--- config.mk ---
export PLATFORM = asap7
export DESIGN_NAME = pipeline_hazard_ctrl_flat
export DESIGN_NICKNAME = d
export VERILOG_FILES = /design/src/rtl/pipeline_hazard_ctrl_pkg.sv /design/src/rtl/pipeline_hazard_ctrl_if.sv /design/src/rtl/pipeline_hazard_ctrl_mul_stall_counter.sv /design/src/rtl/pipeline_hazard_ctrl.sv /design/src/flat_wrapper.sv
export SDC_FILE = /design/constraint.sdc
export NUM_CORES = 1
export LEC_CHECK = 0
export ABC_AREA = 1
export BUFFER_PORTS_ARGS = -buffer_cell BUFx3_ASAP7_75t_R
export CAP_MARGIN = 25
export CORE_ASPECT_RATIO = 0.9
export CORE_MARGIN = 1
export CORE_UTILIZATION = 40
export CORNER = WC
export DETAILED_ROUTE_END_ITERATION = 16
export HOLD_SLACK_MARGIN = 5.0
export PLACE_DENSITY = 0.79
export SLEW_MARGIN = 20
export SYNTH_ARGS = -nofsm -noshare
export SYNTH_HDL_FRONTEND = slang
export SYNTH_SLANG_ARGS = --single-unit
--- constraint.sdc ---
# times in ps, capacitances in fF
create_clock -name clk -period 390 [get_ports clk]
set_input_delay 19.5 -clock clk [delete_from_list [all_inputs] [get_ports clk]]
set_output_delay 19.5 -clock clk [all_outputs]
set_load 5 [all_outputs]
--- src/rtl/pipeline_hazard_ctrl_pkg.sv ---
// rtl/pipeline_hazard_ctrl_pkg.sv - shared hazard controller types and constants
package hazard_pkg;

    typedef enum logic [1:0] {
        RUN       = 2'd0,
        MISS_WAIT = 2'd1,
        MUL_WAIT  = 2'd2
    } hz_state_e;

    localparam int MUL_LATENCY_DEFAULT = 5;

    // Bubble opcode that Decode inserts when a stage register is flushed.
    localparam logic [31:0] NOP_INSTR = 32'h0000_0013;

    function automatic int mul_cnt_width(input int latency);
        return (latency > 2) ? $clog2(latency - 1) : 1;
    endfunction

endpackage

--- src/rtl/pipeline_hazard_ctrl_if.sv ---
// rtl/pipeline_hazard_ctrl_if.sv - pipeline status inputs and stage enable/flush outputs
interface pipeline_hazard_ctrl_if #(
    parameter int REG_ADDR_W = 5
);
    logic                  id_valid;
    logic [REG_ADDR_W-1:0] id_addr_a;
    logic [REG_ADDR_W-1:0] id_addr_b;
    logic                  id_use_a;
    logic                  id_use_b;
    logic                  ex_load_instr;
    logic                  ex_write;
    logic [REG_ADDR_W-1:0] ex_addr_d;
    logic                  ex_mul_instr;
    logic                  ex_branch_taken;
    logic                  mem_req;
    logic                  mem_miss;
    logic                  mem_ready;

    logic pc_en;
    logic if_id_en;
    logic id_ex_en;
    logic ex_mem_en;
    logic mem_wb_en;
    logic if_id_flush;
    logic id_ex_flush;
    logic ex_mem_flush;
    logic mem_wb_flush;
    logic busy;

    modport master (
        output id_valid, id_addr_a, id_addr_b, id_use_a, id_use_b,
               ex_load_instr, ex_write, ex_addr_d, ex_mul_instr, ex_branch_taken,
               mem_req, mem_miss, mem_ready,
        input  pc_en, if_id_en, id_ex_en, ex_mem_en, mem_wb_en,
               if_id_flush, id_ex_flush, ex_mem_flush, mem_wb_flush, busy
    );

    modport slave (
        input  id_valid, id_addr_a, id_addr_b, id_use_a, id_use_b,
               ex_load_instr, ex_write, ex_addr_d, ex_mul_instr, ex_branch_taken,
               mem_req, mem_miss, mem_ready,
        output pc_en, if_id_en, id_ex_en, ex_mem_en, mem_wb_en,
               if_id_flush, id_ex_flush, ex_mem_flush, mem_wb_flush, busy
    );

endinterface

--- src/rtl/pipeline_hazard_ctrl_mul_stall_counter.sv ---
// rtl/pipeline_hazard_ctrl_mul_stall_counter.sv - MUL occupancy down-counter with zero flag
module mul_stall_counter #(
    parameter int W = 2
) (
    input  logic         clk,
    input  logic         reset,
    input  logic         i_load,
    input  logic [W-1:0] i_load_val,
    input  logic         i_dec,
    output logic         o_zero
);

    logic [W-1:0] r_count;

    always_ff @(posedge clk) begin
        if (reset) begin
            r_count <= '0;
        end else if (i_load) begin
            r_count <= i_load_val;
        end else if (i_dec && (r_count != '0)) begin
            r_count <= r_count - 1'b1;
        end
    end

    assign o_zero = (r_count == '0);

endmodule

--- src/rtl/pipeline_hazard_ctrl.sv ---
// rtl/pipeline_hazard_ctrl.sv - stall/flush sequencer; HAZARD_PERF_CNT_EN adds perf counters
module pipeline_hazard_ctrl
    import hazard_pkg::*;
#(
    parameter int MUL_LATENCY = MUL_LATENCY_DEFAULT
`ifdef HAZARD_PERF_CNT_EN
    ,
    parameter int CNT_W = 32
`endif
) (
    input  logic                    clk,
    input  logic                    reset,
    pipeline_hazard_ctrl_if.slave   bus
`ifdef HAZARD_PERF_CNT_EN
    ,
    output logic [CNT_W-1:0]        stall_cycles,
    output logic [CNT_W-1:0]        flush_count
`endif
);

    localparam int              MUL_CNT_W  = mul_cnt_width(MUL_LATENCY);
    localparam bit              MUL_STALLS = (MUL_LATENCY > 1);
    localparam logic [MUL_CNT_W-1:0] MUL_LOAD =
        MUL_CNT_W'((MUL_LATENCY > 1) ? (MUL_LATENCY - 2) : 0);

    hz_state_e r_state;
    hz_state_e w_next;
    logic      w_miss;
    logic      w_load_use;
    logic      w_mul_load;
    logic      w_mul_dec;
    logic      w_cnt_zero;

    assign w_miss = bus.mem_req & bus.mem_miss;

    // Register 0 reads as zero, so a load targeting it never blocks a consumer.
    assign w_load_use = bus.id_valid & bus.ex_load_instr & bus.ex_write &
                        (bus.ex_addr_d != '0) &
                        (((bus.ex_addr_d == bus.id_addr_a) & bus.id_use_a) |
                         ((bus.ex_addr_d == bus.id_addr_b) & bus.id_use_b));

    always_ff @(posedge clk) begin
        if (reset) begin
            r_state <= RUN;
        end else begin
            r_state <= w_next;
        end
    end

    always_comb begin
        w_next           = r_state;
        w_mul_load       = 1'b0;
        w_mul_dec        = 1'b0;
        bus.pc_en        = 1'b1;
        bus.if_id_en     = 1'b1;
        bus.id_ex_en     = 1'b1;
        bus.ex_mem_en    = 1'b1;
        bus.mem_wb_en    = 1'b1;
        bus.if_id_flush  = 1'b0;
        bus.id_ex_flush  = 1'b0;
        bus.ex_mem_flush = 1'b0;
        bus.mem_wb_flush = 1'b0;
        bus.busy         = (r_state != RUN);

        if (reset) begin
            w_next           = RUN;
            bus.pc_en        = 1'b0;
            bus.if_id_en     = 1'b0;
            bus.id_ex_en     = 1'b0;
            bus.ex_mem_en    = 1'b0;
            bus.mem_wb_en    = 1'b0;
            bus.if_id_flush  = 1'b1;
            bus.id_ex_flush  = 1'b1;
            bus.ex_mem_flush = 1'b1;
            bus.mem_wb_flush = 1'b1;
            bus.busy         = 1'b0;
        end else begin
            case (r_state)
                RUN: begin
                    if (w_miss) begin
                        bus.pc_en        = 1'b0;
                        bus.if_id_en     = 1'b0;
                        bus.id_ex_en     = 1'b0;
                        bus.ex_mem_en    = 1'b0;
                        bus.mem_wb_flush = 1'b1;
                        if (!bus.mem_ready) begin
                            w_next = MISS_WAIT;
                        end
                    end else if (bus.ex_branch_taken) begin
                        bus.if_id_flush = 1'b1;
                        bus.id_ex_flush = 1'b1;
                    end else if (MUL_STALLS && bus.ex_mul_instr) begin
                        bus.pc_en        = 1'b0;
                        bus.if_id_en     = 1'b0;
                        bus.id_ex_en     = 1'b0;
                        bus.ex_mem_flush = 1'b1;
                        w_mul_load       = 1'b1;
                        w_next           = MUL_WAIT;
                    end else if (w_load_use) begin
                        bus.pc_en       = 1'b0;
                        bus.if_id_en    = 1'b0;
                        bus.id_ex_flush = 1'b1;
                    end
                end
                MISS_WAIT: begin
                    if (bus.mem_ready) begin
                        w_next = RUN;
                    end else begin
                        bus.pc_en        = 1'b0;
                        bus.if_id_en     = 1'b0;
                        bus.id_ex_en     = 1'b0;
                        bus.ex_mem_en    = 1'b0;
                        bus.mem_wb_flush = 1'b1;
                    end
                end
                MUL_WAIT: begin
                    // The release cycle advances EX, so the same MUL cannot retrigger.
                    if (w_cnt_zero) begin
                        w_next = RUN;
                    end else begin
                        bus.pc_en        = 1'b0;
                        bus.if_id_en     = 1'b0;
                        bus.id_ex_en     = 1'b0;
                        bus.ex_mem_flush = 1'b1;
                        w_mul_dec        = 1'b1;
                    end
                end
                default: begin
                    w_next = RUN;
                end
            endcase
        end
    end

    mul_stall_counter #(
        .W (MUL_CNT_W)
    ) u_mul_cnt (
        .clk        (clk),
        .reset      (reset),
        .i_load     (w_mul_load),
        .i_load_val (MUL_LOAD),
        .i_dec      (w_mul_dec),
        .o_zero     (w_cnt_zero)
    );

`ifdef HAZARD_PERF_CNT_EN
    logic w_branch_flush;

    assign w_branch_flush = (r_state == RUN) & ~w_miss & bus.ex_branch_taken;

    always_ff @(posedge clk) begin
        if (reset) begin
            stall_cycles <= '0;
            flush_count  <= '0;
        end else begin
            if (!bus.pc_en && (stall_cycles != '1)) begin
                stall_cycles <= stall_cycles + 1'b1;
            end
            if (w_branch_flush && (flush_count != '1)) begin
                flush_count <= flush_count + 1'b1;
            end
        end
    end
`endif

endmodule

--- src/flat_wrapper.sv ---
// flat-port wrapper written by rule: the top's interface ports become plain ports
module pipeline_hazard_ctrl_flat import hazard_pkg::*;
#(
    parameter int MUL_LATENCY = MUL_LATENCY_DEFAULT

)
  (clk, reset, bus_id_valid, bus_id_addr_a, bus_id_addr_b, bus_id_use_a, bus_id_use_b, bus_ex_load_instr, bus_ex_write, bus_ex_addr_d, bus_ex_mul_instr, bus_ex_branch_taken, bus_mem_req, bus_mem_miss, bus_mem_ready, bus_pc_en, bus_if_id_en, bus_id_ex_en, bus_ex_mem_en, bus_mem_wb_en, bus_if_id_flush, bus_id_ex_flush, bus_ex_mem_flush, bus_mem_wb_flush, bus_busy);
  pipeline_hazard_ctrl_if #(.REG_ADDR_W(5)) bus_i ();
  input  logic clk;
  input  logic reset;
  input wire logic [$bits(bus_i.id_valid)-1:0] bus_id_valid;
  input wire logic [$bits(bus_i.id_addr_a)-1:0] bus_id_addr_a;
  input wire logic [$bits(bus_i.id_addr_b)-1:0] bus_id_addr_b;
  input wire logic [$bits(bus_i.id_use_a)-1:0] bus_id_use_a;
  input wire logic [$bits(bus_i.id_use_b)-1:0] bus_id_use_b;
  input wire logic [$bits(bus_i.ex_load_instr)-1:0] bus_ex_load_instr;
  input wire logic [$bits(bus_i.ex_write)-1:0] bus_ex_write;
  input wire logic [$bits(bus_i.ex_addr_d)-1:0] bus_ex_addr_d;
  input wire logic [$bits(bus_i.ex_mul_instr)-1:0] bus_ex_mul_instr;
  input wire logic [$bits(bus_i.ex_branch_taken)-1:0] bus_ex_branch_taken;
  input wire logic [$bits(bus_i.mem_req)-1:0] bus_mem_req;
  input wire logic [$bits(bus_i.mem_miss)-1:0] bus_mem_miss;
  input wire logic [$bits(bus_i.mem_ready)-1:0] bus_mem_ready;
  output wire logic [$bits(bus_i.pc_en)-1:0] bus_pc_en;
  output wire logic [$bits(bus_i.if_id_en)-1:0] bus_if_id_en;
  output wire logic [$bits(bus_i.id_ex_en)-1:0] bus_id_ex_en;
  output wire logic [$bits(bus_i.ex_mem_en)-1:0] bus_ex_mem_en;
  output wire logic [$bits(bus_i.mem_wb_en)-1:0] bus_mem_wb_en;
  output wire logic [$bits(bus_i.if_id_flush)-1:0] bus_if_id_flush;
  output wire logic [$bits(bus_i.id_ex_flush)-1:0] bus_id_ex_flush;
  output wire logic [$bits(bus_i.ex_mem_flush)-1:0] bus_ex_mem_flush;
  output wire logic [$bits(bus_i.mem_wb_flush)-1:0] bus_mem_wb_flush;
  output wire logic [$bits(bus_i.busy)-1:0] bus_busy;
  assign bus_i.id_valid = bus_id_valid;
  assign bus_i.id_addr_a = bus_id_addr_a;
  assign bus_i.id_addr_b = bus_id_addr_b;
  assign bus_i.id_use_a = bus_id_use_a;
  assign bus_i.id_use_b = bus_id_use_b;
  assign bus_i.ex_load_instr = bus_ex_load_instr;
  assign bus_i.ex_write = bus_ex_write;
  assign bus_i.ex_addr_d = bus_ex_addr_d;
  assign bus_i.ex_mul_instr = bus_ex_mul_instr;
  assign bus_i.ex_branch_taken = bus_ex_branch_taken;
  assign bus_i.mem_req = bus_mem_req;
  assign bus_i.mem_miss = bus_mem_miss;
  assign bus_i.mem_ready = bus_mem_ready;
  assign bus_pc_en = bus_i.pc_en;
  assign bus_if_id_en = bus_i.if_id_en;
  assign bus_id_ex_en = bus_i.id_ex_en;
  assign bus_ex_mem_en = bus_i.ex_mem_en;
  assign bus_mem_wb_en = bus_i.mem_wb_en;
  assign bus_if_id_flush = bus_i.if_id_flush;
  assign bus_id_ex_flush = bus_i.id_ex_flush;
  assign bus_ex_mem_flush = bus_i.ex_mem_flush;
  assign bus_mem_wb_flush = bus_i.mem_wb_flush;
  assign bus_busy = bus_i.busy;
  pipeline_hazard_ctrl #(.MUL_LATENCY(MUL_LATENCY)) u_core (.clk(clk), .reset(reset), .bus(bus_i));
endmodule
--- asap7_excerpts/config.mk ---
# Some lines of asap7/config.mk
# The design's config.mk overrides what is set with ?=.
export DONT_USE_CELLS          = *x1p*_ASAP7* *xp*_ASAP7*
export DONT_USE_CELLS          += SDF* ICG*
export MIN_ROUTING_LAYER       ?= M2
export MIN_CLK_ROUTING_LAYER   ?= M4
export MAX_ROUTING_LAYER       ?= M7
--- asap7_excerpts/tech.lef ---
# Some lines of asap7/lef/asap7_tech_1x_201209.lef
LAYER M2
  TYPE ROUTING ;
  DIRECTION HORIZONTAL ;
  WIDTH 0.018 ;
  PITCH 0.045 0.036 ;
END M2
LAYER M3
  TYPE ROUTING ;
  DIRECTION VERTICAL ;
  PITCH 0.036 ;
  WIDTH 0.018 ;
END M3
LAYER M4
  TYPE ROUTING ;
  DIRECTION HORIZONTAL ;
  PITCH 0.048 ;
  WIDTH 0.024 ;
END M4
LAYER M5
  TYPE ROUTING ;
  DIRECTION VERTICAL ;
  PITCH 0.048 ;
  WIDTH 0.024 ;
END M5
LAYER M6
  TYPE ROUTING ;
  DIRECTION HORIZONTAL ;
  PITCH 0.064 ;
  WIDTH 0.032 ;
END M6
LAYER M7
  TYPE ROUTING ;
  DIRECTION VERTICAL ;
  PITCH 0.064 ;
  WIDTH 0.032 ;
  TYPE ROUTING ;
  DIRECTION VERTICAL ;
END M7
# Some lines of asap7/lef/asap7sc7p5t_28_R_1x_220121a.lef
SITE asap7sc7p5t
  CLASS CORE ;
  SIZE 0.054 BY 0.270 ;
END asap7sc7p5t
--- asap7_excerpts/setRC.tcl ---
# Some lines of asap7/setRC.tcl
# Resistance in kohm and capacitance in fF, per um of wire. Final timing uses extracted values instead.
set_layer_rc -layer M2 -resistance 4.62311E-02 -capacitance 1.84542E-01
set_layer_rc -layer M3 -resistance 3.63251E-02 -capacitance 1.53955E-01
set_layer_rc -layer M4 -resistance 2.03083E-02 -capacitance 1.89434E-01
set_layer_rc -layer M5 -resistance 1.93005E-02 -capacitance 1.71593E-01
set_layer_rc -layer M6 -resistance 1.18619E-02 -capacitance 1.76146E-01
set_layer_rc -layer M7 -resistance 1.25311E-02 -capacitance 1.47030E-01
set_wire_rc -signal -resistance 3.23151E-02 -capacitance 1.73323E-01
set_wire_rc -clock -resistance 5.13971E-02 -capacitance 1.44549E-01
--- asap7_excerpts/cells.lib ---
/* Excerpt of the cell library that the flow read, with its values unchanged. It holds, for a
   selection of cell families, the type with the most total area after synthesis of run 1. It also
   covers part of the worst setup path after layout of run 1. Delay tables are given for some arcs
   of that path, cut to the rows and columns near its slews and loads. Of an arc's conditions, only
   those that set its delay on the path are kept. Units and nominal conditions, the same in each
   file, are given once. Everything else is left out. */
/* asap7/lib/NLDM/asap7sc7p5t_AO_RVT_SS_nldm_211120.lib.gz */
library (asap7sc7p5t_AO_RVT_SS_nldm_211120) {
  delay_model : table_lookup;
  capacitive_load_unit (1,ff);
  leakage_power_unit : "1pW";
  time_unit : "1ps";
  voltage_unit : "1V";
  nom_temperature : 100;
  nom_voltage : 0.63;
  operating_conditions (PVT_0P63V_100C) {
    process : 1;
    temperature : 100;
    voltage : 0.63;
  }
  lu_table_template (delay_template_7x7_x1) {
    variable_1 : input_net_transition;
    variable_2 : total_output_net_capacitance;
  }
  cell (AO21x1_ASAP7_75t_R) {
    area : 0.08748;
    pin (Y) {
      direction : output;
      function : "(A1 * A2) + (B)";
      timing () {
        related_pin : "A1";
        timing_sense : positive_unate;
        timing_type : combinational;
        cell_fall (delay_template_7x7_x1) {
          index_1 ("10, 20");
          index_2 ("1.44, 2.88, 5.76");
          values ( \
            "35.7188, 43.6294, 58.1717", \
            "38.566, 46.5066, 61.0042" \
          );
        }
      }
    }
    pin (A1) {
      direction : input;
      capacitance : 0.514506;
      rise_capacitance : 0.514506;
      fall_capacitance : 0.50706;
    }
    pin (A2) {
      direction : input;
      capacitance : 0.528252;
      rise_capacitance : 0.528014;
      fall_capacitance : 0.528252;
    }
    pin (B) {
      direction : input;
      capacitance : 0.529141;
      rise_capacitance : 0.525341;
      fall_capacitance : 0.529141;
    }
  }
  cell (AO21x2_ASAP7_75t_R) {
    area : 0.10206;
    pin (Y) {
      direction : output;
      function : "(A1 * A2) + (B)";
      timing () {
        related_pin : "B";
        timing_sense : positive_unate;
        timing_type : combinational;
        when : "(!A1 * A2)";
        cell_fall (delay_template_7x7_x1) {
          index_1 ("20, 40, 80");
          index_2 ("1.44, 2.88");
          values ( \
            "42.0918, 47.4237", \
            "47.041, 52.3515", \
            "55.139, 60.6641" \
          );
        }
      }
    }
    pin (A1) {
      direction : input;
      capacitance : 0.514953;
      rise_capacitance : 0.514953;
      fall_capacitance : 0.508024;
    }
    pin (A2) {
      direction : input;
      capacitance : 0.529686;
      rise_capacitance : 0.529686;
      fall_capacitance : 0.529582;
    }
    pin (B) {
      direction : input;
      capacitance : 0.530288;
      rise_capacitance : 0.526534;
      fall_capacitance : 0.530288;
    }
  }
  cell (AOI21x1_ASAP7_75t_R) {
    area : 0.11664;
    leakage_power () {
      value : 1808.77;
    }
    pin (Y) {
      direction : output;
      function : "(!A1 * !B) + (!A2 * !B)";
      timing () {
        related_pin : "B";
        timing_sense : negative_unate;
        timing_type : combinational;
        when : "(A1 * !A2)";
        cell_rise (delay_template_7x7_x1) {
          index_1 ("10, 20, 40");
          index_2 ("0.72, 1.44, 2.88");
          values ( \
            "16.4854, 21.2389, 30.6509", \
            "19.4792, 24.1901, 33.5064", \
            "24.5949, 30.3571, 39.7861" \
          );
        }
      }
    }
    pin (A1) {
      direction : input;
      capacitance : 1.02945;
      rise_capacitance : 1.02081;
      fall_capacitance : 1.02945;
    }
    pin (A2) {
      direction : input;
      capacitance : 0.885352;
      rise_capacitance : 0.885352;
      fall_capacitance : 0.883103;
    }
    pin (B) {
      direction : input;
      capacitance : 1.06635;
      rise_capacitance : 1.06635;
      fall_capacitance : 1.06424;
    }
  }
}
/* asap7/lib/NLDM/asap7sc7p5t_INVBUF_RVT_SS_nldm_220122.lib.gz */
library (asap7sc7p5t_INVBUF_RVT_SS_nldm_211120) {
  lu_table_template (delay_template_7x7_x1) {
    variable_1 : input_net_transition;
    variable_2 : total_output_net_capacitance;
  }
  cell (BUFx3_ASAP7_75t_R) {
    area : 0.08748;
    pin (Y) {
      direction : output;
      function : "A";
      timing () {
        related_pin : "A";
        timing_sense : positive_unate;
        timing_type : combinational;
        cell_rise (delay_template_7x7_x1) {
          index_1 ("20, 40");
          index_2 ("2.88, 5.76");
          values ( \
            "30.8771, 37.5719", \
            "37.6256, 44.2903" \
          );
        }
      }
    }
    pin (A) {
      direction : input;
      capacitance : 0.587707;
      rise_capacitance : 0.587656;
      fall_capacitance : 0.587707;
    }
  }
  cell (INVx2_ASAP7_75t_R) {
    area : 0.05832;
    pin (Y) {
      direction : output;
      function : "!A";
      timing () {
        related_pin : "A";
        timing_sense : negative_unate;
        timing_type : combinational;
        cell_fall (delay_template_7x7_x1) {
          index_1 ("10, 20, 40");
          index_2 ("1.44, 2.88");
          values ( \
            "9.46342, 13.0007", \
            "12.669, 16.7959", \
            "17.0873, 22.8326" \
          );
        }
      }
    }
    pin (A) {
      direction : input;
      capacitance : 1.10936;
      rise_capacitance : 1.10936;
      fall_capacitance : 1.10765;
    }
  }
}
/* asap7/lib/NLDM/asap7sc7p5t_SEQ_RVT_SS_nldm_220123.lib */
library (asap7sc7p5t_SEQ_RVT_SS_nldm_220123) {
  lu_table_template (delay_template_7x7) {
    variable_1 : input_net_transition;
    variable_2 : total_output_net_capacitance;
  }
  cell (DFFHQNx1_ASAP7_75t_R) {
    area : 0.2916;
    leakage_power () {
      value : 3148.24;
    }
    pin (QN) {
      direction : output;
      function : "IQN";
      timing () {
        related_pin : "CLK";
        timing_sense : non_unate;
        timing_type : rising_edge;
        cell_rise (delay_template_7x7) {
          index_1 ("5, 10, 20");
          index_2 ("0.72, 1.44, 2.88");
          values ( \
            "68.8935, 76.5347, 89.0468", \
            "70.7005, 78.3365, 90.8545", \
            "74.3807, 82.0118, 94.5251" \
          );
        }
      }
    }
    pin (CLK) {
      direction : input;
      capacitance : 0.446638;
      rise_capacitance : 0.446567;
      fall_capacitance : 0.446638;
    }
    pin (D) {
      direction : input;
      capacitance : 0.524726;
      rise_capacitance : 0.524726;
      fall_capacitance : 0.518657;
    }
    ff (IQN,IQNN) {
      clocked_on : "CLK";
      next_state : "!D";
    }
  }
}
/* asap7/lib/NLDM/asap7sc7p5t_SIMPLE_RVT_SS_nldm_211120.lib.gz */
library (asap7sc7p5t_SIMPLE_RVT_SS_nldm_211120) {
  lu_table_template (delay_template_7x7_x1) {
    variable_1 : input_net_transition;
    variable_2 : total_output_net_capacitance;
  }
  cell (NAND2x1_ASAP7_75t_R) {
    area : 0.08748;
    pin (Y) {
      direction : output;
      function : "(!A) + (!B)";
      timing () {
        related_pin : "A";
        timing_sense : negative_unate;
        timing_type : combinational;
        cell_fall (delay_template_7x7_x1) {
          index_1 ("20, 40, 80");
          index_2 ("0.72, 1.44");
          values ( \
            "14.6827, 18.1063", \
            "18.3263, 22.4295", \
            "23.3257, 28.7459" \
          );
        }
      }
    }
    pin (A) {
      direction : input;
      capacitance : 0.924899;
      rise_capacitance : 0.924899;
      fall_capacitance : 0.89242;
    }
    pin (B) {
      direction : input;
      capacitance : 0.924444;
      rise_capacitance : 0.924352;
      fall_capacitance : 0.924444;
    }
  }
  cell (NOR2x1_ASAP7_75t_R) {
    area : 0.08748;
    leakage_power () {
      value : 1352.53;
    }
    pin (Y) {
      direction : output;
      function : "(!A * !B)";
    }
    pin (A) {
      direction : input;
      capacitance : 0.940205;
      rise_capacitance : 0.913092;
      fall_capacitance : 0.940205;
    }
    pin (B) {
      direction : input;
      capacitance : 0.955654;
      rise_capacitance : 0.955654;
      fall_capacitance : 0.953931;
    }
  }
  cell (XOR2x2_ASAP7_75t_R) {
    area : 0.16038;
    leakage_power () {
      value : 3291.53;
    }
    pin (Y) {
      direction : output;
      function : "(A * !B) + (!A * B)";
    }
    pin (A) {
      direction : input;
      capacitance : 0.847255;
      rise_capacitance : 0.783507;
      fall_capacitance : 0.847255;
    }
    pin (B) {
      direction : input;
      capacitance : 0.901156;
      rise_capacitance : 0.901156;
      fall_capacitance : 0.893152;
    }
  }
}
After elaboration in Yosys (flattened, before gate mapping)
Cells that the tools add are included.
- output and inout port bits: 10
- input bits: 27
- flip-flop bits (word level): 4
- word-level logic and storage cells: 79
- multiplexer cells: 51
- add/sub/neg operators: 1
- equality and inequality tests: 9
- bitwise operators: 8
- reduce and logical (&&, ||, !) cells: 8
- operator list (kind ; number):
    two-way mux 1 bit ; 37
    two-way mux 2 bit ; 8
    equality test 5 bit ; 2
    AND 1 bit ; 7
    inequality test 3 x 2 -> 1 bit (second input constant) ; 2
    one-hot mux 1 bit (2 select lines) ; 3
    one-hot mux 1 bit (3 select lines) ; 2
    one-hot mux 2 bit (3 select lines) ; 1
    nonzero test 2 bit ; 3
    AND reduction 5 bit ; 1
    nonzero test 5 bit ; 1
    zero test 2 bit ; 2
    inequality test 2 bit (second input constant) ; 2
    inequality test 3 bit (second input constant) ; 1
    equality test 2 x 1 -> 1 bit (second input constant) ; 1
    equality test 2 bit (second input constant) ; 1
    subtractor 2 x 1 -> 2 bit (second input constant) ; 1
    logical AND 1 bit ; 1
    OR 1 bit ; 1

Longest topological paths before layout
Gate-level depths: netlist of run 1.
- depth after elaboration: 10
- depth in mapped cells: 7
- gate-level depth less buffers: 6

Cells and area by module
A second synthesis of run 1 with hierarchy kept.
- cell total of the unflattened synthesis: 81
- area, all modules: 8.792 um2
- by module, submodules not included (module ; sequential area each (um2) ; instances ; cells an instance ; area an instance (um2)):
    pipeline_hazard_ctrl ; 0.583 ; 1 ; 64 ; 6.926
    mul_stall_counter ; 0.583 ; 1 ; 17 ; 1.866

Worst setup path after synthesis of run 1
OpenSTA, ideal clock, no wires.
- path kind: register -> output
- start: register u_core.r_state[1]
- end: output bus_pc_en
- arrival: 358.0 ps
- cell stages (with the launch flop): 8
- slack: 12.5 ps
- path buffers: 1
- required time: 370.5 ps
- cell sequence: DFFHQNx1 NAND2x1 AO21x2 AOI21x1 INVx2 AO21x1 AOI21x1 BUFx2
- word-level cells in the longest chain between the ends: 3
- elaborated cells on any way between the ends: 5
- classes of those cells: eq/ne: 2; mux: 2; reduce/logical: 1
- ends and longest elaborated chain (item ; RTL line ; text):
    start, declared ; pipeline_hazard_ctrl.sv:26 ; hz_state_e r_state;
    start signal, assigned ; pipeline_hazard_ctrl.sv:46 ; r_state <= w_next;
    equality test 2 bit, or another cell as far along ; -- ;
    one-hot mux 1 bit (3 select lines) * ; -- ;
    two-way mux 1 bit * ; -- ;
    end, declared ; flat_wrapper.sv:24 ; output wire logic [$bits(bus_i.pc_en)-1:0] bus_pc_en;
Mark *: on every way between the ends. The rest lies on a longest branch, timed or not.

Worst setup path after layout of run 1
- start: register u_core.r_state[0]
- end: output bus_if_id_en
- word-level cells in the longest chain between the ends: 3
- elaborated cells on any way between the ends: 5
- classes of those cells: eq/ne: 2; mux: 2; reduce/logical: 1
- ends and longest elaborated chain (item ; RTL line ; text):
    equality test 2 bit, or another cell as far along ; pipeline_hazard_ctrl.sv:78 ; case (r_state)
    one-hot mux 1 bit (3 select lines) * ; pipeline_hazard_ctrl.sv:78 ;
    two-way mux 1 bit * ; pipeline_hazard_ctrl.sv:65 ; if (reset) begin
    end, declared ; flat_wrapper.sv:25 ; output wire logic [$bits(bus_i.if_id_en)-1:0] bus_if_id_en;
Marks and branches as above.

The excerpt's cells in the synthesized netlist of run 1
- cells by type (cell type ; number ; area (um2)):
    XOR2x2 ; 10 ; 1.604
    DFFHQNx1 ; 4 ; 1.166
    NOR2x1 ; 12 ; 1.050
    AOI21x1 ; 6 ; 0.700
    NAND2x1 ; 7 ; 0.612
    AO21x1 ; 3 ; 0.262
    INVx2 ; 2 ; 0.117
    AO21x2 ; 1 ; 0.102
    types not in the excerpt (10) ; 30 ; 2.537
    all cells ; 75 ; 8.150

Worst setup path after layout of run 1, arc by arc
Extracted parasitics: loads include the wires, and delays are computed at the effective capacitance, not at the whole load.
- path kind: register -> output
- clock arrival at the launching flip-flop: 49.7 ps
- arc by arc (cell type ; arc ; transitions ; input wire delay (ps) ; input transition (ps) ; load capacitance (fF) ; cell delay (ps)):
    DFFHQNx1 ; CLK to QN ; rise to rise ; 0.0 ; 14.4 ; 2.38 ; 88.0
    NAND2x1 ; A to Y ; rise to fall ; 0.1 ; 52.4 ; 1.21 ; 22.9
    AO21x2 ; B to Y ; fall to fall ; 0.1 ; 23.4 ; 2.79 ; 47.9
    AOI21x1 ; B to Y ; fall to rise ; 0.2 ; 24.8 ; 1.74 ; 27.6
    INVx2 ; A to Y ; rise to fall ; 0.1 ; 37.6 ; 1.71 ; 17.5
    AO21x1 ; A1 to Y ; fall to fall ; 0.1 ; 18.0 ; 1.71 ; 39.4
    AOI21x1 ; B to Y ; fall to rise ; 0.1 ; 25.2 ; 1.21 ; 24.2
    BUFx3 ; A to Y ; rise to rise ; 0.0 ; 30.2 ; 5.15 ; 39.3
- arrival: 357.9 ps
- required time: 370.5 ps
- slack: 12.6 ps

==> impl_metrics.tcl, run 1 <==
set metrics [dict create \
    grt_use_total_pct 5.34 \
    grt_max_degree 8 \
    cpPeakStageDelay_ps 88 \
    fin_crit_ps 377 \
    fin_skew_ps 1.68 \
    globalRoutem2Util_pct 9.59 \
    routedWlPerCell_um 1.20 \
    vias_per_cell 4.97 \
    status "finished, final reports clean" \
    die_h_um 6.28 \
    crit_start "u_core.r_state[0]" \
    place_congestion 0.464 \
    ant_nets 0 \
    startpoint_type "flip-flop" \
    cp_cell_sequence "NAND2x1 -> AO21x2 -> AOI21x1 -> INVx2 -> AO21x1 -> AOI21x1 -> BUFx3" \
    p_leak_nw 145 \
    initial_utilization_pct 42.8 \
    final_cell_mix "36 x BUFx3, 12 x NOR2x1, 11 x INVx1" \
    power_density_nw_per_um2 3850 \
    fp.dieW_um 6.76 \
    path_max_fanout 3 \
    setup_viol 0 \
    cap_violations 0 \
    fmax_mhz 2650 \
    worstHoldStart "reset" \
    antenna_cells 0 \
    cts_root_buf "BUFx2" \
    fin_setup_tns_ps 0 \
    tightest_slew_ps 62.7 \
    ys_seq_area_share_pct 14.3 \
    finalHoldViolations 0 \
    portBuffers 36 \
    area_delta_synth_final_pct 53.3 \
    die-area_um2 42.5 \
    firstDrtPassIters 2 \
    r2r_start "u_core.r_state[0]" \
    grt_pass1_wl_um 296 \
    numCtsBuffers 3 \
    synthCells 75 \
    gr-usage-m3_pct 9.42 \
    drive_gt1_share_pct 53.4 \
    crit_family "compound AO/OA/AOI/OAI gates" \
    cts_tree "built" \
    arrival_ps 358 \
    wirelength_um 175 \
    clock_sinks 4 \
    grt_pass1_vias 799 \
    crit_slowest_cell "DFFHQNx1" \
    hold_path_class "in -> reg" \
    synth_area_per_cell_um2 0.109 \
    syn-cell-area_um2 8.15 \
    vdd.ir_drop.worst_mv 1.51 \
    relSlewSlack_pct 80.4 \
    m4_usage_pct 3.09 \
    rsz0062_at_grt "false" \
    post-route-period-util_pct 96.8 \
    mostFrequentLayoutCell "BUFx3" \
    drc 0 \
    vias 726 \
    grt.busiest_layer "M2" \
    fin_nets 145 \
    synth_cell_type_count 18 \
    htree_levels 1 \
    final_max_slew_viol_count 0 \
    fp-row-count 15 \
    synth-seq-cells 4 \
    clock_path_buffers 2 \
    path_clk_slew_ps 14 \
    critical_path.most_common_cell "AOI21x1" \
    synth_fp_nets 102 \
    dpl.hpwl_um 166 \
    end_kind "output port" \
    io_pins 37 \
    ys_warn_count 1 \
    clock_latency_ps 50 \
    drt_iter0_markers 9 \
    path_buf_inv 2 \
    finalPower_uw 48.0 \
    core_area_um2 19.0 \
    worst_ep_required_time_ps 371 \
    grt.overflow.total 0 \
    crit_type "reg -> out" \
]
timing repair:
item	in CTS	in global routing
resized for setup	0	0
endpoints found under the hold margin	3	0
endpoints found under the setup margin	2	2
hold buffers	1	0
pin swaps	0	1
setup buffers	1	2
power breakdown:
part           total, mW  internal (mW)  switching (mW)  leakage, nW
clock network    0.00965        0.00601         0.00364         2.83
registers         0.0111         0.0107        0.000466         10.7
logic             0.0273         0.0139          0.0132          132
total             0.0480         0.0305          0.0174          145
state kept, by name, summed over array words and instances (netlist names):
signal and flops:
u_core.r_state 2, u_core.u_mul_cnt.r_count 2
worst reg2reg max path, stage by stage, from the launching register on:
cell and delay (ps):
DFFHQNx1 89, INVx1 32, AO21x1 39, NOR2x1 37, OAI21x1 37, NAND2x1 21
AOI21x1 19
path summary, 6_finish.rpt:
check / end / slack [ps] / cells after the start
setup reg to reg: u_core.u_mul_cnt.r_count[1] / 95 / 6
hold / removal: u_core.u_mul_cnt.r_count[1] / 19 / 3
setup / recovery: bus_if_id_en / 13 / 7
hold reg to reg: u_core.u_mul_cnt.r_count[0] / 102 / 2
metal layers:
layer	up-vias	routed length [um]
M2	328	49
M4	28	24
M7	-	0
M3	54	76
M1	316	-
M6	0	0
M5	0	25
cell families after synthesis:
family	Yosys count	synth area share, %
xor gates and xnor gates	10	19.7
and+or+nand+nor	32	37.6
AOI/OAI and AO/OA	14	18.8
DFF	4	14.3
buffers and inverters	15	9.66
per-stage QoR:
stage	std cells	cell area [um^2]	hold WS, ps	setup WS (ps)	utilization, %
2_1_floorplan	75	8.15	41.5	12.5	-
3_3_place_gp	139	12.0	50.3	56.7	63.0
3_5_place_dp	139	12.0	51.1	51.3	63.0
4_1_cts	144	12.3	19.8	5.90	64.9
5_1_grt	146	12.5	19.8	0.535	65.7
6_report	146	12.5	19.2	12.6	65.7
synth_stat cells:
library cell	number	area, um^2
NOR2x1	12	1.05
BUFx4f	1	0.117
AOI21x1	6	0.700
AND2x2	5	0.437
BUFx2	1	0.0729
AND4x2	1	0.117
NAND3x1	3	0.481
AND3x1	1	0.0875
DFFHQNx1	4	1.17
OAI21x1	4	0.467
AO21x1	3	0.262
XOR2x2	10	1.60
OR3x1	2	0.175
INVx1	11	0.481
NAND2x1	7	0.612
OR4x1	1	0.102
INVx2	2	0.117
AO21x2	1	0.102
layout make-up:
type | instances | area (um^2)
inverter | 13 | 0.598
sequential | 4 | 1.17
fill | 133 | 6.53
tap | 30 | 0.875
multi-input combinational | 56 | 6.20
timing repair buffer | 40 | 3.44
clock buffer | 3 | 0.219
(Power assumes the default switching activity.)
==> inputs of run 2 (changes only) <==
clock period = 450 ps   (was 390 ps; I/O delays follow)
==> run 2 against run 1 <==
- wire length down 0.57%
- largest power group unchanged
- critical endpoint unchanged
- register-to-register slack better by 57 ps
- critical path depth unchanged
==> impl_metrics.tcl, run 2 (synthesized netlist as in run 1, its figures left out) <==
set metrics [dict create \
    drc 0 \
    cts_setup_buffers 0 \
    ant_nets 0 \
    vdd.ir_drop.worst_mv 1.25 \
    die_h_um 6.28 \
    cp_cell_sequence "NAND2x1 -> AO21x2 -> AOI21x1 -> INVx2 -> AO21x1 -> AOI21x1 -> BUFx3" \
    worst_ep_required_time_ps 428 \
    wl_m3_um 75 \
    mostFrequentLayoutCell "BUFx3" \
    fin_crit_ps 396 \
    clock_sinks 4 \
    wl_m4_um 23 \
    p_comb_share_pct 56.0 \
    antenna_cells 0 \
    drive_gt1_share_pct 52.2 \
    io_pins 37 \
    power_density_nw_per_um2 3350 \
    grt_pass1_wl_um 295 \
    dpl.hpwl_um 166 \
    cpPeakStageDelay_ps 95 \
    finalPower_uw 41.1 \
    cts_tree "built" \
    crit_family "compound AO/OA/AOI/OAI gates" \
    cap_violations 0 \
    holdPathStages 3 \
    p_leak_nw 142 \
    final_cell_mix "36 x BUFx3, 12 x NOR2x1, 11 x INVx1" \
    switchingPower_uw 14.9 \
    fin_cells 143 \
    sw_frac_of_total_pct 36.3 \
    grt_max_degree 8 \
    topRoutingLayerUsed "M5" \
    fp-row-count 15 \
    setup_viol 0 \
    clock_latency_ps 50 \
    portBuffers 36 \
    cp.depth 7 \
    hold_path_class "in -> reg" \
    r2r_cells 6 \
    fin_setup_tns_ps 0 \
    cts_root_buf "BUFx2" \
    fp.dieW_um 6.76 \
    final_max_slew_viol_count 0 \
    end_kind "output port" \
    numCtsBuffers 3 \
    internal_power_uw 26.0 \
    clkPwrFrac_pct 20.4 \
    core_area_um2 19.0 \
    startpoint_type "flip-flop" \
    post-route-period-util_pct 88.1 \
    fin_nets 142 \
    htree_levels 1 \
    relSlewSlack_pct 79.4 \
    dp.cells 139 \
    path_max_fanout 4 \
    critical_path.most_common_cell "AOI21x1" \
    vias 747 \
    path_clk_slew_ps 14 \
    top_regs "u_core.r_state: 2 flops, u_core.u_mul_cnt.r_count: 2 flops" \
    place_congestion 0.464 \
    status "finished, final reports clean" \
    vias_per_cell 5.22 \
    drt_iter0_markers 0 \
    rsz0062_at_grt "false" \
    crit_type "reg -> out" \
    die-area_um2 42.5 \
    grt_pass1_vias 793 \
    arrival_ps 374 \
    path_buf_inv 2 \
    whs_ps 22.0 \
    clock_path_buffers 2 \
    wirelength_um 174 \
    fmax_mhz 2520 \
    crit_slowest_cell "DFFHQNx1" \
    firstDrtPassIters 1 \
    tightest_slew_ps 66.0 \
    area_delta_synth_final_pct 50.6 \
    fin_skew_ps 1.69 \
    grt_use_total_pct 5.31 \
    wl_m2_um 50 \
    pwr-share-seq_pct 23.6 \
    initial_utilization_pct 42.8 \
    grt.overflow.total 0 \
    routedWlPerCell_um 1.22 \
    finalHoldViolations 0 \
]
-- run 2: final timing paths --
path / from / end / slack [ps]
setup / recovery: u_core.r_state[1] / bus_if_id_en / 54
hold / removal: reset / u_core.u_mul_cnt.r_count[1] / 22
setup reg to reg: u_core.r_state[1] / u_core.u_mul_cnt.r_count[1] / 153
hold reg to reg: u_core.u_mul_cnt.r_count[0] / u_core.u_mul_cnt.r_count[0] / 101
-- run 2: per-layer routing --
layer	global-route usage [%]	vias up
M4	3.09	34
M1	-	310
M5	4.51	0
M3	9.28	60
M7	0	-
M6	0	0
M2	9.59	343
-- run 2: through the flow --
step	setup WS (ps)	cell area [um^2]	util (%)
CTS	53.9	12.3	64.5
global placement	114	12.0	63.0
global route	39.0	12.3	64.5
finish	53.7	12.3	64.5
floorplan	69.5	8.15	-
detailed placement	108	12.0	63.0
-- run 2: worst register-to-register path, delay by kind of cell (launching register included) --
family           cells  stage delay [ps]
AO/OA/AOI/OAI        3               91
AND/OR/NAND/NOR      3               89
flip-flops           1               96
-- run 2: timing repair --
item,in CTS,in global routing
hold buffers,1,0
hold endpoints to repair,3,0
gates resized for setup,0,0
-- run 2: final cells by class --
| cell class | instances | area (um^2) |
|---|---|---|
| Fill cell | 130 | 6.75 |
| Inverter | 13 | 0.598 |
| Timing Repair Buffer | 37 | 3.22 |
| Sequential cell | 4 | 1.17 |
| Clock buffer | 3 | 0.219 |
| Tap cell | 30 | 0.875 |
| Multi-Input combinational cell | 56 | 6.20 |
-- run 2: power by group through the flow --
stage | Sequential (mW) | Combinational (mW) | Clock (mW)
after CTS | 0.00971 | 0.0232 | 0.00837
final | 0.00971 | 0.0230 | 0.00836
after global routing | 0.00974 | 0.0240 | 0.00893
after global placement | 0.00987 | 0.0228 | 0
after floorplan | 0.00983 | 0.0152 | 0
after detailed placement | 0.00989 | 0.0230 | 0
==> inputs of run 3 (changes only) <==
CELL_PAD_IN_SITES_DETAIL_PLACEMENT = 1   (was not set)
CELL_PAD_IN_SITES_GLOBAL_PLACEMENT = 2   (was not set)
CORE_UTILIZATION = 26   (was 40)
PLACE_DENSITY = 0.9   (was 0.79)
==> run 3 against run 2 <==
- non-clock buffer count unchanged
- wire length up 5.7%
- critical path type unchanged
- sequential share of layout area down 0.18 points
==> impl_metrics.tcl, run 3 (synthesized netlist as in run 1, its figures left out) <==
set metrics [dict create \
    fmax_mhz 2510 \
    dpl.hpwl_um 177 \
    startpoint_type "flip-flop" \
    initial_utilization_pct 27.2 \
    fin_nets 142 \
    fp.dieW_um 7.90 \
    grt_use_total_pct 4.58 \
    final_max_slew_viol_count 0 \
    die_h_um 7.31 \
    grt_pass1_wl_um 319 \
    setup_ws_ps 51.8 \
    cts_tree "built" \
    vdd.ir_drop.worst_mv 1.53 \
    rsz0062_at_grt "false" \
    postLayoutCoreUtil_pct 41.8 \
    power_density_nw_per_um2 3270 \
    p_leak_nw 142 \
    routedWlPerCell_um 1.22 \
    crit_family "compound AO/OA/AOI/OAI gates" \
    numCtsBuffers 3 \
    final_cell_mix "36 x BUFx3, 12 x NOR2x1, 11 x INVx1" \
    fin_setup_tns_ps 0 \
    status "finished, final reports clean" \
    cpPeakStageDelay_ps 95 \
    setup_viol 0 \
    relSlewSlack_pct 78.5 \
    internal_power_uw 26.0 \
    antenna_cells 0 \
    finalPower_uw 40.9 \
    arrival_ps 376 \
    dp.cells 147 \
    post-route-cell-area_um2 12.5 \
    area_delta_synth_final_pct 53.5 \
    path_max_fanout 4 \
    pwr-share-seq_pct 23.7 \
    crit_slowest_cell "DFFHQNx1" \
    hold_end "u_core.u_mul_cnt.r_count[1]" \
    wirelength_um 184 \
    p_comb_share_pct 56.2 \
    holdPathStages 3 \
    sw_frac_of_total_pct 36.0 \
    portBuffers 36 \
    wl_m3_um 84 \
    place_congestion 0.477 \
    r2r_start "u_core.r_state[0]" \
    rrSetupSlack_ps 154 \
    cp_cell_sequence "NAND2x1 -> AO21x2 -> AOI21x1 -> INVx2 -> AO21x1 -> AOI21x1 -> BUFx3" \
    grt.overflow.total 0 \
    post_dp_cell_area_um2 12.2 \
    fp-row-count 19 \
    wl_m2_um 60 \
    switchingPower_uw 14.7 \
    whs_ps 22.4 \
    critical_path.most_common_cell "AOI21x1" \
    wl_m4_um 30 \
    die-area_um2 57.8 \
    worst_ep_required_time_ps 428 \
    clock_latency_ps 49 \
    crit_type "reg -> out" \
    place_ws_ps 106 \
    drc 0 \
    firstDrtPassIters 2 \
    io_pins 37 \
    clock_path_buffers 2 \
    nFillCells 219 \
    post-route-period-util_pct 88.5 \
    vias_per_cell 4.55 \
    worstHoldStart "reset" \
    fin_cells 151 \
    mostFrequentLayoutCell "BUFx3" \
    top_regs "u_core.r_state: 2 flops, u_core.u_mul_cnt.r_count: 2 flops" \
    path_buf_inv 2 \
    tightest_slew_ps 68.9 \
    htree_levels 1 \
    fin_skew_ps 2.02 \
    core_area_um2 29.9 \
    grt_max_degree 8 \
    ant_nets 0 \
    r2r_cells 6 \
    fin_crit_ps 398 \
    end_kind "output port" \
    r2r_end "u_core.u_mul_cnt.r_count[1]" \
    path_clk_slew_ps 14 \
    finalHoldViolations 0 \
    cap_violations 0 \
    hold_path_class "in -> reg" \
    drt_iter0_markers 2 \
    vias 687 \
    clock_sinks 4 \
    clkPwrFrac_pct 20.1 \
    cts_root_buf "BUFx2" \
    drive_gt1_share_pct 52.2 \
    grt_pass1_vias 813 \
]
-- run 3: cell counts in the layout (fill, tap and decap cells not counted) --
No cell type changed its count.
-- run 3: area by class of cell --
cell class | instances | area, um^2 | share of cell area, %
inverter | 13 | 0.598 | 4.78
multi-input combinational | 56 | 6.20 | 49.5
timing repair buffer | 37 | 3.22 | 25.8
clock buffer | 3 | 0.219 | 1.75
tap | 38 | 1.11 | 8.86
sequential | 4 | 1.17 | 9.32
-- run 3: worst max-delay path by stage --
stage,cells past startpoint,slack (ps),endpoint,start
2_1_floorplan,7,69,bus_pc_en,u_core.r_state[1]
3_3_place_gp,7,112,bus_if_id_en,u_core.r_state[1]
3_5_place_dp,7,106,bus_pc_en,u_core.r_state[1]
4_1_cts,7,50,bus_pc_en,u_core.r_state[1]
5_1_grt,7,36,bus_if_id_en,u_core.r_state[1]
6_report,7,52,bus_pc_en,u_core.r_state[1]
-- run 3: what timing repair did --
action                                 4_1_cts  5_1_grt
resized for setup                            0        0
setup buffers                                0        0
hold buffers                                 1        0
endpoints found under the hold margin        2        0
-- run 3: power by group through the flow --
| stage | registers [mW] | logic, mW | clock network (mW) |
|---|---|---|---|
| 2_1_floorplan | 0.00983 | 0.0152 | 0 |
| 3_3_place_gp | 0.00986 | 0.0230 | 0 |
| 3_5_place_dp | 0.00988 | 0.0231 | 0 |
| 4_1_cts | 0.00970 | 0.0233 | 0.00834 |
| 5_1_grt | 0.00974 | 0.0241 | 0.00874 |
| 6_report | 0.00970 | 0.0230 | 0.00823 |
-- run 3: per-layer routing --
| metal | GRT usage [%] | share of wire (%) | up-vias |
|---|---|---|---|
| M1 | - | - | 310 |
| M5 | 2.73 | 4.3 | 0 |
| M2 | 7.77 | 33 | 324 |
| M6 | 0 | 0 | 0 |
| M7 | 0 | 0 | - |
| M4 | 3.00 | 16 | 10 |
| M3 | 9.16 | 46 | 43 |
-- run 3: worst min-delay path, delay by kind of cell --
family | cells | cell delay (ps)
AOI/OAI and AO/OA | 1 | 15
buffers and inverters | 2 | 51
